`src/rtl/operand_hazard_controller.sv`:
```
// Execute-stage operand controller.
// Tracks the destination registers of the instructions in EX and MEM. Computes the ALU
// input-1 select and the forwarding selects for both operands, registered into EX.
// A small FSM turns load-use hazards into one stall bubble and taken branches into
// FLUSH_CYCLES flush bubbles.
module operand_hazard_controller #(
   parameter int unsigned FLUSH_CYCLES = 2,
   parameter int unsigned REG_ADDR_W   = 5
) (
   input  logic                  clk,
   input  logic                  reset,
   input  logic                  idValid,
   input  logic [REG_ADDR_W-1:0] idRs1,
   input  logic [REG_ADDR_W-1:0] idRs2,
   input  logic                  idUsesRs1,
   input  logic                  idUsesRs2,
   input  logic [1:0]            idOp1Kind,
   input  logic [REG_ADDR_W-1:0] idRd,
   input  logic                  idRegWrite,
   input  logic                  idMemRead,
   input  logic                  branchTaken,
   input  logic                  stallExternal,
   output logic [1:0]            input1Select,
   output logic [1:0]            fwd1Select,
   output logic [1:0]            fwd2Select,
   output logic                  exValid,
   output logic                  stallId,
   output logic                  flushIfId
);

   typedef enum logic [1:0] {
      StRun,
      StLoadStall,
      StFlush
   } state_e;

   localparam logic [1:0] FlushInit = 2'(FLUSH_CYCLES - 1);

   localparam logic [1:0] SelReg  = 2'b00;
   localparam logic [1:0] SelPc   = 2'b01;
   localparam logic [1:0] SelZero = 2'b10;

   localparam logic [1:0] FwdRegFile = 2'b00;
   localparam logic [1:0] FwdExMem   = 2'b01;
   localparam logic [1:0] FwdMemWb   = 2'b10;

   state_e     state_q, state_d;
   logic [1:0] flush_count_q, flush_count_d;

   // EX and MEM stage slots. No WB slot is kept: once an ID instruction reaches EX,
   // the instruction now in MEM/WB has already written the register file.
   logic                  ex_valid_q;
   logic [REG_ADDR_W-1:0] ex_rd_q;
   logic                  ex_regwrite_q;
   logic                  ex_memread_q;
   logic                  mem_valid_q;
   logic [REG_ADDR_W-1:0] mem_rd_q;
   logic                  mem_regwrite_q;

   logic [1:0] input1_sel_q, fwd1_sel_q, fwd2_sel_q;

   logic       ex_fwd_ok, mem_fwd_ok;
   logic [1:0] fwd1_d, fwd2_d, op1_sel_d;
   logic       load_use;
   logic       take_id;

   // Which in-flight stages may forward at all (x0 is never forwarded).
   always_comb begin
      ex_fwd_ok  = ex_valid_q & ex_regwrite_q & (ex_rd_q != '0);
      mem_fwd_ok = mem_valid_q & mem_regwrite_q & (mem_rd_q != '0);
   end

   // Forward selects seen from ID: current EX becomes EX/MEM, current MEM becomes MEM/WB.
   always_comb begin
      fwd1_d = FwdRegFile;
      if (idUsesRs1 && ex_fwd_ok && (ex_rd_q == idRs1)) begin
         fwd1_d = FwdExMem;
      end else if (idUsesRs1 && mem_fwd_ok && (mem_rd_q == idRs1)) begin
         fwd1_d = FwdMemWb;
      end
      fwd2_d = FwdRegFile;
      if (idUsesRs2 && ex_fwd_ok && (ex_rd_q == idRs2)) begin
         fwd2_d = FwdExMem;
      end else if (idUsesRs2 && mem_fwd_ok && (mem_rd_q == idRs2)) begin
         fwd2_d = FwdMemWb;
      end
   end

   // Operand-1 source decode; the reserved code falls back to the register path.
   always_comb begin
      case (idOp1Kind)
         2'b01:   op1_sel_d = SelPc;
         2'b10:   op1_sel_d = SelZero;
         default: op1_sel_d = SelReg;
      endcase
   end

   // A load in EX whose rd is read by the ID instruction cannot be forwarded in time.
   always_comb begin
      load_use = idValid & ex_valid_q & ex_memread_q & (ex_rd_q != '0) &
                 ((idUsesRs1 & (idRs1 == ex_rd_q)) | (idUsesRs2 & (idRs2 == ex_rd_q)));
   end

   // Next-state decision: stall/flush strobes and whether ID or a bubble enters EX.
   always_comb begin
      state_d       = state_q;
      flush_count_d = flush_count_q;
      take_id       = 1'b0;
      stallId       = 1'b0;
      flushIfId     = 1'b0;
      if (stallExternal) begin
         stallId = 1'b1;
      end else begin
         case (state_q)
            StRun, StLoadStall: begin
               if (branchTaken) begin
                  flushIfId = 1'b1;
                  if (FlushInit != 2'd0) begin
                     state_d       = StFlush;
                     flush_count_d = FlushInit;
                  end else begin
                     state_d       = StRun;
                     flush_count_d = 2'd0;
                  end
               end else if ((state_q == StRun) && load_use) begin
                  stallId = 1'b1;
                  state_d = StLoadStall;
               end else begin
                  // In LOAD_STALL the held instruction enters; the load now sits in MEM.
                  take_id = 1'b1;
                  state_d = StRun;
               end
            end
            StFlush: begin
               // EX holds a bubble here, so any branchTaken is spurious and ignored.
               flushIfId     = 1'b1;
               flush_count_d = flush_count_q - 2'd1;
               if (flush_count_q <= 2'd1) begin
                  state_d       = StRun;
                  flush_count_d = 2'd0;
               end
            end
            default: begin
               state_d       = StRun;
               flush_count_d = 2'd0;
            end
         endcase
      end
   end

   // Pipeline advance: FSM, stage slots and registered selects; all hold on stallExternal.
   always_ff @(posedge clk or posedge reset) begin
      if (reset) begin
         state_q        <= StRun;
         flush_count_q  <= 2'd0;
         ex_valid_q     <= 1'b0;
         ex_rd_q        <= '0;
         ex_regwrite_q  <= 1'b0;
         ex_memread_q   <= 1'b0;
         mem_valid_q    <= 1'b0;
         mem_rd_q       <= '0;
         mem_regwrite_q <= 1'b0;
         input1_sel_q   <= SelReg;
         fwd1_sel_q     <= FwdRegFile;
         fwd2_sel_q     <= FwdRegFile;
      end else if (!stallExternal) begin
         state_q        <= state_d;
         flush_count_q  <= flush_count_d;
         mem_valid_q    <= ex_valid_q;
         mem_rd_q       <= ex_rd_q;
         mem_regwrite_q <= ex_regwrite_q;
         if (take_id) begin
            ex_valid_q    <= idValid;
            ex_rd_q       <= idRd;
            ex_regwrite_q <= idRegWrite;
            ex_memread_q  <= idMemRead;
            input1_sel_q  <= op1_sel_d;
            fwd1_sel_q    <= fwd1_d;
            fwd2_sel_q    <= fwd2_d;
         end else begin
            ex_valid_q    <= 1'b0;
            ex_rd_q       <= '0;
            ex_regwrite_q <= 1'b0;
            ex_memread_q  <= 1'b0;
            input1_sel_q  <= SelReg;
            fwd1_sel_q    <= FwdRegFile;
            fwd2_sel_q    <= FwdRegFile;
         end
      end
   end

   assign input1Select = input1_sel_q;
   assign fwd1Select   = fwd1_sel_q;
   assign fwd2Select   = fwd2_sel_q;
   assign exValid      = ex_valid_q;

endmodule

```
`config.mk`:
```
export PLATFORM = asap7
export DESIGN_NAME = operand_hazard_controller
export DESIGN_NICKNAME = d
export VERILOG_FILES = /design/src/rtl/operand_hazard_controller.sv
export SDC_FILE = /design/constraint.sdc
export NUM_CORES = 1
export LEC_CHECK = 0
export BUFFER_PORTS_ARGS = -buffer_cell BUFx2_ASAP7_75t_R
export CORE_AREA = 1.2 1.2 7.7 7.9
export CORNER = WC
export DETAILED_ROUTE_END_ITERATION = 8
export DIE_AREA = 0 0 8.9 9.1
export GPL_ROUTABILITY_DRIVEN = 0
export GPL_TIMING_DRIVEN = 0
export PLACE_DENSITY_LB_ADDON = 0.12
export SETUP_SLACK_MARGIN = 5.0
export SYNTH_ARGS = -nofsm -noshare
export SYNTH_HDL_FRONTEND = slang
export SYNTH_SLANG_ARGS = --single-unit
```
`constraint.sdc`:
```
# times in ps, capacitances in fF
create_clock -name clk -period 530 [get_ports clk]
set_input_delay 106 -clock clk [delete_from_list [all_inputs] [get_ports clk]]
set_output_delay 106 -clock clk [all_outputs]
set_load 2 [all_outputs]
```
Word level (Yosys, flattened, before mapping)
Cells that the tools add are included.
- flip-flop bits (word level): 25
- input port bits: 26
- word-level logic and storage cells: 83
- $add $sub $neg: 1
- order comparisons: 1
- eq/ne operators: 12
- mux-type cells: 30
- bitwise gates (word level): 12
- reductions and logical operators: 15
- operator list (cell ; count):
    5-bit == test ; 6
    2-bit two-way mux ; 11
    1-bit two-way mux ; 14
    2-bit one-hot mux with 2 select lines ; 3
    1-bit bitwise AND ; 10
    5-bit nonzero test ; 2
    1-bit logical AND ; 9
    5-bit two-way mux ; 1
    2-bit by 1-bit == test with 1-bit output, second input constant ; 2
    2-bit == test, second input constant ; 2
    2-bit != test, second input constant ; 2
    2-bit AND reduction ; 2
    2-bit by 1-bit less-or-equal comparator with 1-bit output, second input constant ; 1
    2-bit zero test ; 1
    1-bit one-hot mux with 2 select lines ; 1
    2-bit OR reduction ; 1
    2-bit by 1-bit subtractor with 2-bit output, second input constant ; 1
    1-bit inverter ; 1
    1-bit OR ; 1

Longest topological paths before layout
Gate-level depths: netlist of run 1.
- depth in word-level cells: 10
- mapped depth: 7
- depth with buffers taken out: 5

Worst setup path before layout of run 1
OpenSTA, ideal clock, no wires.
- path type: register -> output
- start: register ex_rd_q[3]
- end: output stallId
- arrival: 330.9 ps
- required time: 424.0 ps
- slack: 93.1 ps
- cell stages (with the launch flop): 7
- cell sequence: DFFASRHQNx1 XOR2x2 AND4x1 AO22x2 NAND3x2 BUFx6f OAI21x1
- cells in the longest elaborated chain, start to end: 9
- elaborated cells between the ends (all ways): 13
- those cells by class: eq/ne: 2; mux: 4; bitwise: 5; reduce/logical: 2
- ends and longest elaborated chain (what ; RTL line ; source):
    from (decl) ; 53 ; logic [REG_ADDR_W-1:0] ex_rd_q;
    from (signal assigned) ; 174 ; ex_rd_q <= idRd;
    5-bit == test ; 101 ; ((idUsesRs1 & (idRs1 == ex_rd_q)) | (idUsesRs2 & (idRs2 == ex_rd_q)));
    1-bit bitwise AND ; 101 ;
    1-bit OR ; 101 ;
    1-bit bitwise AND * ; 100 ; load_use = idValid & ex_valid_q & ex_memread_q & (ex_rd_q != '0) &
    1-bit logical AND * ; 125 ; end else if ((state_q == StRun) && load_use) begin
    1-bit two-way mux * ; 125 ;
    1-bit two-way mux * ; 116 ; if (branchTaken) begin
    1-bit two-way mux * ; 114 ; case (state_q)
    1-bit two-way mux * ; 111 ; if (stallExternal) begin
    to (decl) ; 27 ; output logic stallId,
Mark *: on every way between the ends. The rest lies on a longest branch, timed or not.

Worst setup path after layout of run 1
Same ends and word-level chain as after synthesis.

==> flow_metrics.env, run 1 <==
export IMPL_final_nets=249
export IMPL_grt_util_all_layers_pct=7.19
export IMPL_via_count=1660
export IMPL_design_core_area_sq_um=41.6
export IMPL_die_x_microns=8.90
export IMPL_worst_setup_path_type="flop to output port"
export IMPL_grt_first_pass_wirelength_microns=730
export IMPL_grt_overflow=0
export IMPL_grt_max_degree=16
export IMPL_clock_latency_ps=76
export IMPL_crit_chain="XOR2x2 -> AND4x1 -> AO22x2 -> NAND3x2 -> OAI21x1 -> BUFx3"
export IMPL_drc=0
export IMPL_portBuffers=34
export IMPL_post_route_min_period_ps=529
export IMPL_status="finished clean"
export IMPL_max_stage_delay_ps=127
export IMPL_avgRoutedWirePerCell_microns=1.64
export IMPL_dr_pass1_iters=2
export IMPL_rsz0062_at_grt="yes"
export IMPL_critPathSlowestCell="DFFASRHQNx1"
export IMPL_cts_max_level=1
export IMPL_fin_area_sq_um=28.1
export IMPL_worstPathArrival_ps=423
export IMPL_final_antenna_net_count=0
export IMPL_highest_layer="M5"
export IMPL_ys_warn_count=1
export IMPL_peakVddDrop_v=0.000979
export IMPL_synth_top_area_share_pct=42.4
export IMPL_seq_area_frac_synth_pct=42.4
export IMPL_utilization_pct=67.4
export IMPL_cts_made_buffers=3
export IMPL_cts_root_buffer="BUFx2"
export IMPL_yosysTopAreaCell="DFFASRHQNx1"
export IMPL_placedCellCount=263
export IMPL_cts_clk_slew_worst_paths_ps=70
export IMPL_num_antenna_cells=0
export IMPL_clock_skew_ps=8.18
export IMPL_hold_violations=0
export IMPL_relSlewSlack_pct=66.1
export IMPL_synth_cell_types=30
export IMPL_post_place_ws_ps=25.9
export IMPL_grt_pass1_vias=1643
export IMPL_cap_violations=0
export IMPL_ios=35
export IMPL_synth_area_top_cells="DFFASRHQNx1 42%, XOR2x2 6.5%, AO32x1 6.3%"
export IMPL_timing_rr_start="ex_rd_q[2]"
export IMPL_fmax_mhz=1890
export IMPL_wl_m2_microns=138
export IMPL_critPathMaxFanout=4
export IMPL_dp_hpwl_microns=365
export IMPL_worstMarginPinSlew_ps=108
export IMPL_postCtsHoldBufs=0
export IMPL_wl_m3_microns=229
export IMPL_drt_iter0_markers=36
export IMPL_routed_wirelength_microns=444
export IMPL_rows=24
export IMPL_totalPowerFinal_mw=0.0964
export IMPL_clock_sinks=25
export IMPL_setup_worst_path_start="ex_rd_q[3]"
export IMPL_synth_area_sq_um=22.4
export IMPL_dpl_cell_area_sq_um=27.6
export IMPL_vias_per_cell=6.15
export IMPL_syn_inst=155
export IMPL_cts_tree="done"
export IMPL_p_per_area_nw_per_um2=3440
export IMPL_fin_crit_sh_pct=99.8
export IMPL_die_area_sq_um=81.0
export IMPL_slew_viol_final=0
export IMPL_crit_path_end_kind="output port"
export IMPL_cp_start_kind="flop"
export IMPL_wl_m4_microns=41
export IMPL_finalSetupViolCount=0
export IMPL_cp_required_ps=424
export IMPL_drive_above_1_share_pct=43.2
export IMPL_clock_path_buffers=2
export IMPL_synth_seq_cells=25
export IMPL_p_leak_nw=268
export IMPL_die_h_microns=9.10
export IMPL_stdcell_count=270
export IMPL_area_growth_pct=25.5
export IMPL_start_util_pct=53.7
export IMPL_fin_ws_ps=0.868
export IMPL_min_path_type="input port to asynchronous set/reset pin"
export IMPL_syn_area_per_cell_sq_um=0.144
==> cell families after synthesis <==
kind of cell	after synthesis	synth area share, %
other	1	0.196
AO/OA/AOI/OAI	40	19.6
AND/OR/NAND/NOR	34	15.7
buffers and inverters	39	10.6
flip-flops	25	42.4
XOR/XNOR	16	11.5
==> path summary, 6_finish.rpt <==
path / endpoint / slack, ps / cells after the start
setup / recovery: stallId / 0.9 / 6
hold / removal: mem_rd_q[2] / 37 / 2
setup reg to reg: ex_rd_q[3] / 82 / 8
hold reg to reg: flush_count_q[1] / 86 / 1
max in group asynchronous: mem_rd_q[1] / 399 / 3
min in group clk: state_q[0] / 66 / 3
==> per-stage QoR <==
| stage | hold WS, ps | TNS, ps |
|---|---|---|
| 5_1_grt | 32.1 | -11.9 |
| 6_report | 37.0 | 0 |
| 2_1_floorplan | 77.9 | 0 |
| 4_1_cts | 36.5 | -0.912 |
| 3_5_place_dp | 87.2 | 0 |
| 3_3_place_gp | 81.4 | 0 |
==> metal layers <==
layer  global-route usage (%)  vias up
M3                       15.7       95
M2                       13.9      904
M4                       2.14       32
M7                          0        -
M5                       3.18        0
M1                          -      629
M6                          0        0
==> repair_timing <==
action | in CTS | in global routing
resized for setup | 1 | 0
setup buffers | 4 | 0
setup endpoints to repair | 1 | 1
pin swaps | 5 | 4
==> flip-flops by register name, indices dropped and copies added, names as in the netlist <==
signal          cells
ex_memread_q        1
input1Select        2
ex_regwrite_q       1
mem_valid_q         1
mem_rd_q            5
exValid             1
state_q             2
ex_rd_q             5
fwd2Select          2
mem_regwrite_q      1
fwd1Select          2
flush_count_q       2
==> placed cells by master (no fill, tap or decap), drive strengths merged, types with 3 or more instances in the layout <==
| master | synthesis | final |
|---|---|---|
| BUF | 17 | 59 |
| NOR2 | 3 | 3 |
| AO21 | 6 | 6 |
| XNOR2 | 6 | 6 |
| NAND2 | 9 | 9 |
| AOI21 | 3 | 3 |
| TIEHI | 1 | 25 |
| AND4 | 5 | 5 |
| AO32 | 12 | 12 |
| OA21 | 13 | 13 |
| XOR2 | 10 | 10 |
| INV | 22 | 23 |
| AO22 | 3 | 3 |
| AND5 | 3 | 3 |
| AND2 | 3 | 3 |
| DFFASRHQN | 25 | 25 |
| OR3 | 4 | 4 |
==> worst max-delay path: cells and delay by family, from the launching register on <==
| family | cells | cell delay, ps |
|---|---|---|
| AO/OA/AOI/OAI | 2 | 61 |
| XOR/XNOR | 1 | 63 |
| buffers and inverters | 1 | 31 |
| flip-flops | 1 | 127 |
| AND/OR/NAND/NOR | 2 | 65 |
==> layout make-up <==
| cell class | count | area, sq um |
|---|---|---|
| Fill cell | 232 | 13.6 |
| Multi-Input combinational cell | 90 | 10.5 |
| Sequential cell | 25 | 9.48 |
| Timing Repair Buffer | 40 | 3.09 |
| Tap cell | 48 | 1.40 |
| Buffer | 16 | 1.25 |
| Tie cell | 25 | 1.09 |
| Inverter | 22 | 0.962 |
| Clock buffer | 3 | 0.219 |
| Clock inverter | 1 | 0.0875 |
==> power breakdown <==
group	internal [mW]	switching (mW)
Clock	0.00545	0.0138
Combinational	0.0206	0.0150
Sequential	0.0360	0.00530
Total	0.0620	0.0341
==> synthesized netlist by cell type <==
cell type    number
AO22x2            1
XOR2x1            1
DFFASRHQNx1      25
OAI21x1           2
OAI22x1           1
NOR2x2            1
AND5x1            3
NAND3x2           1
OA21x2           13
AO22x1            2
NAND2x1           9
AND2x2            3
AND3x1            2
AOI21x1           3
AND4x1            4
BUFx2            10
INVx1            22
NOR3x1            1
TIEHIx1           1
OR2x2             1
XOR2x2            9
AO32x1           12
NOR2x1            2
OR4x1             2
BUFx3             6
XNOR2x2           6
OR3x1             4
AND4x2            1
BUFx6f            1
AO21x1            6
Note: power is estimated with default switching activity, not from simulation.
==> run 2, diff against run 1 <==
Settings changed: ABC_AREA set to 1, CORE_AREA 1.2 1.2 7.7 7.9 to 1.2 1.2 8.1 8.3, DIE_AREA 0 0 8.9 9.1 to 0 0 9.3 9.5, PLACE_DENSITY_LB_ADDON 0.12 to 0.25.
==> run 2 against run 1 <==
  * The flow now finishes with violations (negative setup slack)
  * Worst hold slack better by 9.5 ps
  * Clock skew up 0.62 ps
  * Sequential share of layout area down 4.6 points
  * Final cell count up 17%
  * Combinational power up 2%
  * Maximum frequency down 1.3%
  * Non-clock buffer count up 1
  * Clock power down 4%
  * Core utilization up 2.8 points
  * Largest power group is now combinational logic
  * Highest routed layer unchanged
==> flow_metrics.env, run 2 <==
export IMPL_status="complete, but fails checks"
export IMPL_violations="negative setup slack"
export IMPL_yosysTopAreaCell="DFFASRHQNx1"
export IMPL_clock_skew_ps=8.80
export IMPL_grt_overflow=0
export IMPL_holdPathStages=3
export IMPL_clock_path_buffers=2
export IMPL_final_common_cell="BUFx2"
export IMPL_cts_clk_slew_worst_paths_ps=64
export IMPL_drive_above_1_share_pct=34.8
export IMPL_grt_first_pass_wirelength_microns=738
export IMPL_cap_violations=0
export IMPL_cts_root_buffer="BUFx2"
export IMPL_p_switching_mw=0.0336
export IMPL_final_cell_mix="49 x BUFx2, 33 x INVx1, 25 x NAND2x1, 25 x DFFASRHQNx1, 25 x TIEHIx1"
export IMPL_nFillCells=264
export IMPL_vias_per_cell=5.30
export IMPL_cp_start_kind="flop"
export IMPL_worst_setup_path_type="flop to output port"
export IMPL_via_count=1681
export IMPL_p_clk_share_pct=20.3
export IMPL_top_regs="ex_rd_q (5), mem_rd_q (5)"
export IMPL_hold_violations=0
export IMPL_cts_made_buffers=3
export IMPL_final_antenna_net_count=0
export IMPL_routed_wirelength_microns=434
export IMPL_cts_tree="done"
export IMPL_cts_max_level=1
export IMPL_fin_ws_ps=-6.11
export IMPL_max_stage_delay_ps=129
export IMPL_seqPwrFrac_pct=39.5
export IMPL_drt_iter0_markers=15
export IMPL_synth_common_cells="33 x INVx1, 25 x DFFASRHQNx1, 25 x NAND2x1, 16 x OAI21x1, 13 x NOR2x1"
export IMPL_p_comb_share_pct=40.2
export IMPL_r2r_cells=9
export IMPL_clock_sinks=25
export IMPL_cp_top_family="flip-flops"
export IMPL_peakVddDrop_v=0.000958
export IMPL_crit_path_end_kind="output port"
export IMPL_die_area_sq_um=88.4
export IMPL_clock_latency_ps=73
export IMPL_crit_chain="BUFx3 -> XNOR2x2 -> NOR2x1 -> NAND3x1 -> AOI21x1 -> NAND2x1 -> NAND2x1 -> BUFx3"
export IMPL_fmax_mhz=1870
export IMPL_finalSetupViolCount=1
export IMPL_avgRoutedWirePerCell_microns=1.37
export IMPL_worstMarginPinSlew_ps=132
export IMPL_num_antenna_cells=0
export IMPL_design_core_area_sq_um=46.3
export IMPL_drc=0
export IMPL_grt_util_all_layers_pct=6.45
export IMPL_synth_most_common_cell="INVx1"
export IMPL_timing_rr_start="ex_rd_q[0]"
export IMPL_totalPowerFinal_mw=0.0911
export IMPL_synth_top_area_share_pct=37.1
export IMPL_portBuffers=34
export IMPL_critPathSlowestCell="DFFASRHQNx1"
export IMPL_cp_required_ps=424
export IMPL_p_leak_nw=316
export IMPL_rsz0062_at_grt="yes"
export IMPL_post_route_min_period_ps=536
export IMPL_slew_viol_final=0
export IMPL_ios=35
export IMPL_dp_hpwl_microns=358
export IMPL_area_growth_pct=27.4
export IMPL_r2r_setup_slack_ps=70
export IMPL_fin_crit_sh_pct=101
export IMPL_multiInputGateArea_sq_um=14.1
export IMPL_worstPathArrival_ps=430
export IMPL_hp_start="idMemRead"
export IMPL_synth_seq_cells=25
export IMPL_synth_cell_types=23
export IMPL_seq_area_frac_synth_pct=37.1
export IMPL_p_int_mw=0.0572
export IMPL_start_util_pct=55.1
export IMPL_ys_warn_count=1
export IMPL_syn_inst=187
export IMPL_dr_pass1_iters=3
export IMPL_relSlewSlack_pct=58.8
export IMPL_critPathBufInv=2
export IMPL_syn_area_per_cell_sq_um=0.136
export IMPL_min_path_type="input port to flop"
export IMPL_synth_area_sq_um=25.5
export IMPL_postCtsHoldBufs=0
export IMPL_hold_ws_ps=46.5
export IMPL_final_nets=294
export IMPL_swShare_pct=36.8
export IMPL_synth_area_top_cells="DFFASRHQNx1 37%, NAND2x1 8.6%, OAI21x1 7.3%"
export IMPL_critPathMaxFanout=3
export IMPL_async_reset_ff_share_pct=100
export IMPL_r2r_end="fwd2Select[0]"
export IMPL_holdPathEnd="ex_memread_q"
export IMPL_grt_max_degree=14
export IMPL_die_h_microns=9.50
export IMPL_p_per_area_nw_per_um2=2800
export IMPL_die_x_microns=9.30
export IMPL_ys_flop_type="DFFASRHQNx1"
export IMPL_grt_pass1_vias=1716
export IMPL_rows=25
export IMPL_layout_area_seq_sq_um=9.48
-- run 2: logic make-up after synthesis --
kind of cell / count (synthesis) / share of synthesized area [%]
xor+xnor: 24 / 15.7
other cells: 1 / 0.171
simple gates: 66 / 25.6
flops: 25 / 37.1
buf+inv: 38 / 7.37
compound gates: 33 / 14.1
-- run 2: what timing repair did --
item                                   4_1_cts  5_1_grt
resized for setup                            2        1
endpoints found under the hold margin        0        0
pin swaps                                    6        3
setup endpoints to repair                    1        1
setup buffers                               13        3
-- run 2: stage by stage --
stage               utilization (%)  std cells  worst slack [ps]  setup TNS (ps)  area, sq um
floorplan                         -        211               106               0         26.6
global placement               65.9        295              57.7               0         30.5
detailed placement             66.5        297              57.5               0         30.8
CTS                            69.7        314             -8.15           -8.15         32.3
global route                   70.2        317             -23.0           -23.0         32.5
finish                         70.2        317             -6.11           -6.11         32.5
-- run 2: worst min-delay path, stage by stage --
cell,delay (ps)
BUFx2,23
INVx1,13
OAI21x1,13
-- run 2: worst max path at each step --
stage | depth (start not counted) | start | end
2_1_floorplan | 7 | ex_rd_q[3] | stallId
3_3_place_gp | 8 | ex_rd_q[0] | stallId
3_5_place_dp | 8 | ex_rd_q[0] | stallId
4_1_cts | 8 | ex_rd_q[0] | stallId
5_1_grt | 8 | ex_rd_q[0] | stallId
6_report | 8 | ex_rd_q[0] | stallId
-- run 2: layout make-up --
cell class | count | share of cell area, %
clock buffer | 4 | 0.897
sequential | 25 | 29.2
tap | 50 | 4.49
multi-input combinational | 123 | 43.4
buffer | 5 | 1.35
timing repair buffer | 52 | 12.9
inverter | 33 | 4.44
tie | 25 | 3.36
-- run 2: per-layer routing --
metal	global-route usage, %	vias up	routed length [microns]
M5	2.28	0	22
M2	13.7	899	160
M3	13.3	76	211
M7	0	-	0
M6	0	0	0
M4	2.05	21	39
M1	-	685	-
-- run 2: power by group through the flow --
stage | Combinational, mW | Clock [mW] | Sequential [mW]
final | 0.0366 | 0.0185 | 0.0360
after global routing | 0.0386 | 0.0200 | 0.0363
after CTS | 0.0363 | 0.0188 | 0.0360
after detailed placement | 0.0325 | 0 | 0.0380
after global placement | 0.0318 | 0 | 0.0380
after floorplan | 0.0260 | 0 | 0.0373
==> run 3, diff against run 2 <==
Clock period 530 ps to 552 ps, I/O delays scaled along.
==> run 3 against run 2 <==
  * The run now ends clean
  * Sequential power decreased by 4%
  * Register-to-register slack improved by 22 ps
  * Sequential share of layout area is the same
  * First-iteration DRC count stayed put
  * Critical path depth unchanged
  * Largest power group unchanged
==> flow_metrics.env, run 3 (same netlist as run 2, synthesis figures left out) <==
export IMPL_num_antenna_cells=0
export IMPL_finalSetupViolCount=0
export IMPL_critPathMaxFanout=3
export IMPL_final_common_cell="BUFx2"
export IMPL_drc=0
export IMPL_rows=25
export IMPL_max_stage_delay_ps=128
export IMPL_design_core_area_sq_um=46.3
export IMPL_grt_first_pass_wirelength_microns=738
export IMPL_final_cell_mix="49 x BUFx2, 33 x INVx1, 25 x NAND2x1, 25 x DFFASRHQNx1, 25 x TIEHIx1"
export IMPL_via_count=1695
export IMPL_p_leak_nw=316
export IMPL_clock_path_buffers=2
export IMPL_clock_sinks=25
export IMPL_grt_util_all_layers_pct=6.45
export IMPL_portBuffers=34
export IMPL_holdPathStages=3
export IMPL_ios=35
export IMPL_clock_skew_ps=8.80
export IMPL_drt_iter0_markers=15
export IMPL_timing_rr_start="ex_rd_q[0]"
export IMPL_routed_wirelength_microns=434
export IMPL_drive_above_1_share_pct=34.8
export IMPL_final_nets=294
export IMPL_grt_pass1_vias=1719
export IMPL_clock_latency_ps=73
export IMPL_relSlewSlack_pct=58.8
export IMPL_peakVddDrop_v=0.000920
export IMPL_cts_clk_slew_worst_paths_ps=64
export IMPL_final_antenna_net_count=0
export IMPL_setup_worst_path_start="ex_rd_q[0]"
export IMPL_worst_setup_path_type="flop to output port"
export IMPL_crit_chain="BUFx3 -> XNOR2x2 -> NOR2x1 -> NAND3x1 -> AOI21x1 -> NAND2x1 -> NAND2x1 -> BUFx3"
export IMPL_fin_ws_ps=11.3
export IMPL_die_area_sq_um=88.4
export IMPL_rsz0062_at_grt="yes"
export IMPL_utilization_pct=70.2
export IMPL_start_util_pct=55.1
export IMPL_fin_crit_sh_pct=98.0
export IMPL_highest_layer="M5"
export IMPL_r2r_setup_slack_ps=92
export IMPL_min_path_type="input port to flop"
export IMPL_cts_max_level=1
export IMPL_worstPathArrival_ps=430
export IMPL_wl_m3_microns=212
export IMPL_crit_path_end_kind="output port"
export IMPL_cap_violations=0
export IMPL_cts_tree="done"
export IMPL_hold_ws_ps=50.9
export IMPL_grt_max_degree=14
export IMPL_r2r_cells=9
export IMPL_wl_m4_microns=39
export IMPL_avgRoutedWirePerCell_microns=1.37
export IMPL_totalPowerFinal_mw=0.0875
export IMPL_post_place_ws_ps=75.1
export IMPL_cts_made_buffers=3
export IMPL_fmax_mhz=1850
export IMPL_post_route_min_period_ps=541
export IMPL_dr_pass1_iters=3
export IMPL_slew_viol_final=0
export IMPL_nFillCells=264
export IMPL_hp_start="idMemRead"
export IMPL_cp_start_kind="flop"
export IMPL_critPathSlowestCell="DFFASRHQNx1"
export IMPL_worstMarginPinSlew_ps=132
export IMPL_p_per_area_nw_per_um2=2690
export IMPL_dp_hpwl_microns=358
export IMPL_die_x_microns=9.30
export IMPL_area_growth_pct=27.4
export IMPL_dpl_cell_area_sq_um=30.8
export IMPL_r2r_end="fwd2Select[0]"
export IMPL_worstSetupEndpoint="stallId"
export IMPL_grt_overflow=0
export IMPL_top_regs="ex_rd_q (5), mem_rd_q (5)"
export IMPL_cts_root_buffer="BUFx2"
export IMPL_status="finished clean"
export IMPL_die_h_microns=9.50
export IMPL_wl_m2_microns=160
export IMPL_cp_required_ps=442
export IMPL_vias_per_cell=5.35
export IMPL_hold_violations=0
export IMPL_fin_area_sq_um=32.5
==> run 3: cell counts in the layout (fill, tap and decap cells not counted) <==
No cell type changed its count.
==> run 3: worst min-delay path by stage <==
stage | endpoint | slack (ps)
2_1_floorplan | ex_memread_q | 96
3_3_place_gp | input1Select[1] | 99
3_5_place_dp | fwd2Select[0] | 100
4_1_cts | ex_rd_q[3] | 51
5_1_grt | ex_rd_q[3] | 46
6_report | ex_memread_q | 51
==> run 3: power breakdown <==
part	switching (mW)	total, mW	internal, mW
Combinational	0.0172	0.0352	0.0177
Clock	0.0120	0.0177	0.00577
Sequential	0.00305	0.0346	0.0315
==> run 3: critical path, delay by kind of cell, from the launching register on <==
| kind | cells | cell delay (ps) |
|---|---|---|
| DFF | 1 | 128 |
| and+or+nand+nor | 4 | 85 |
| buffers and inverters | 2 | 77 |
| xor gates and xnor gates | 1 | 45 |
| AOI/OAI and AO/OA | 1 | 22 |
==> run 3: per-layer routing <==
metal  up-vias  global-route usage, %
M1         686                      -
M6           0                      0
M3          81                   13.3
M2         907                   13.7
M4          21                   2.05
M5           0                   2.28
M7           -                      0
==> run 3: repair_timing <==
item                       4_1_cts  5_1_grt
setup buffers                   13        3
pin swaps                        5        1
gates resized for setup          0        3
setup endpoints to repair        1        1
gates cloned                     0        0
hold buffers                     0        0
==> run 3: final cells by class <==
type                            count  area (sq um)  share of cell area, %
Tie cell                           25          1.09                   3.36
Tap cell                           50          1.46                   4.49
Multi-Input combinational cell    123          14.1                   43.4
Sequential cell                    25          9.48                   29.2
Buffer                              5         0.437                   1.35
Inverter                           33          1.44                   4.44
Timing Repair Buffer               52          4.18                   12.9
Clock buffer                        4         0.292                  0.897
==> run 3: stage by stage <==
stage               setup TNS, ps  std cells
global route                -6.96        317
finish                          0        317
global placement                0        295
detailed placement              0        297
floorplan                       0        211
CTS                             0        314
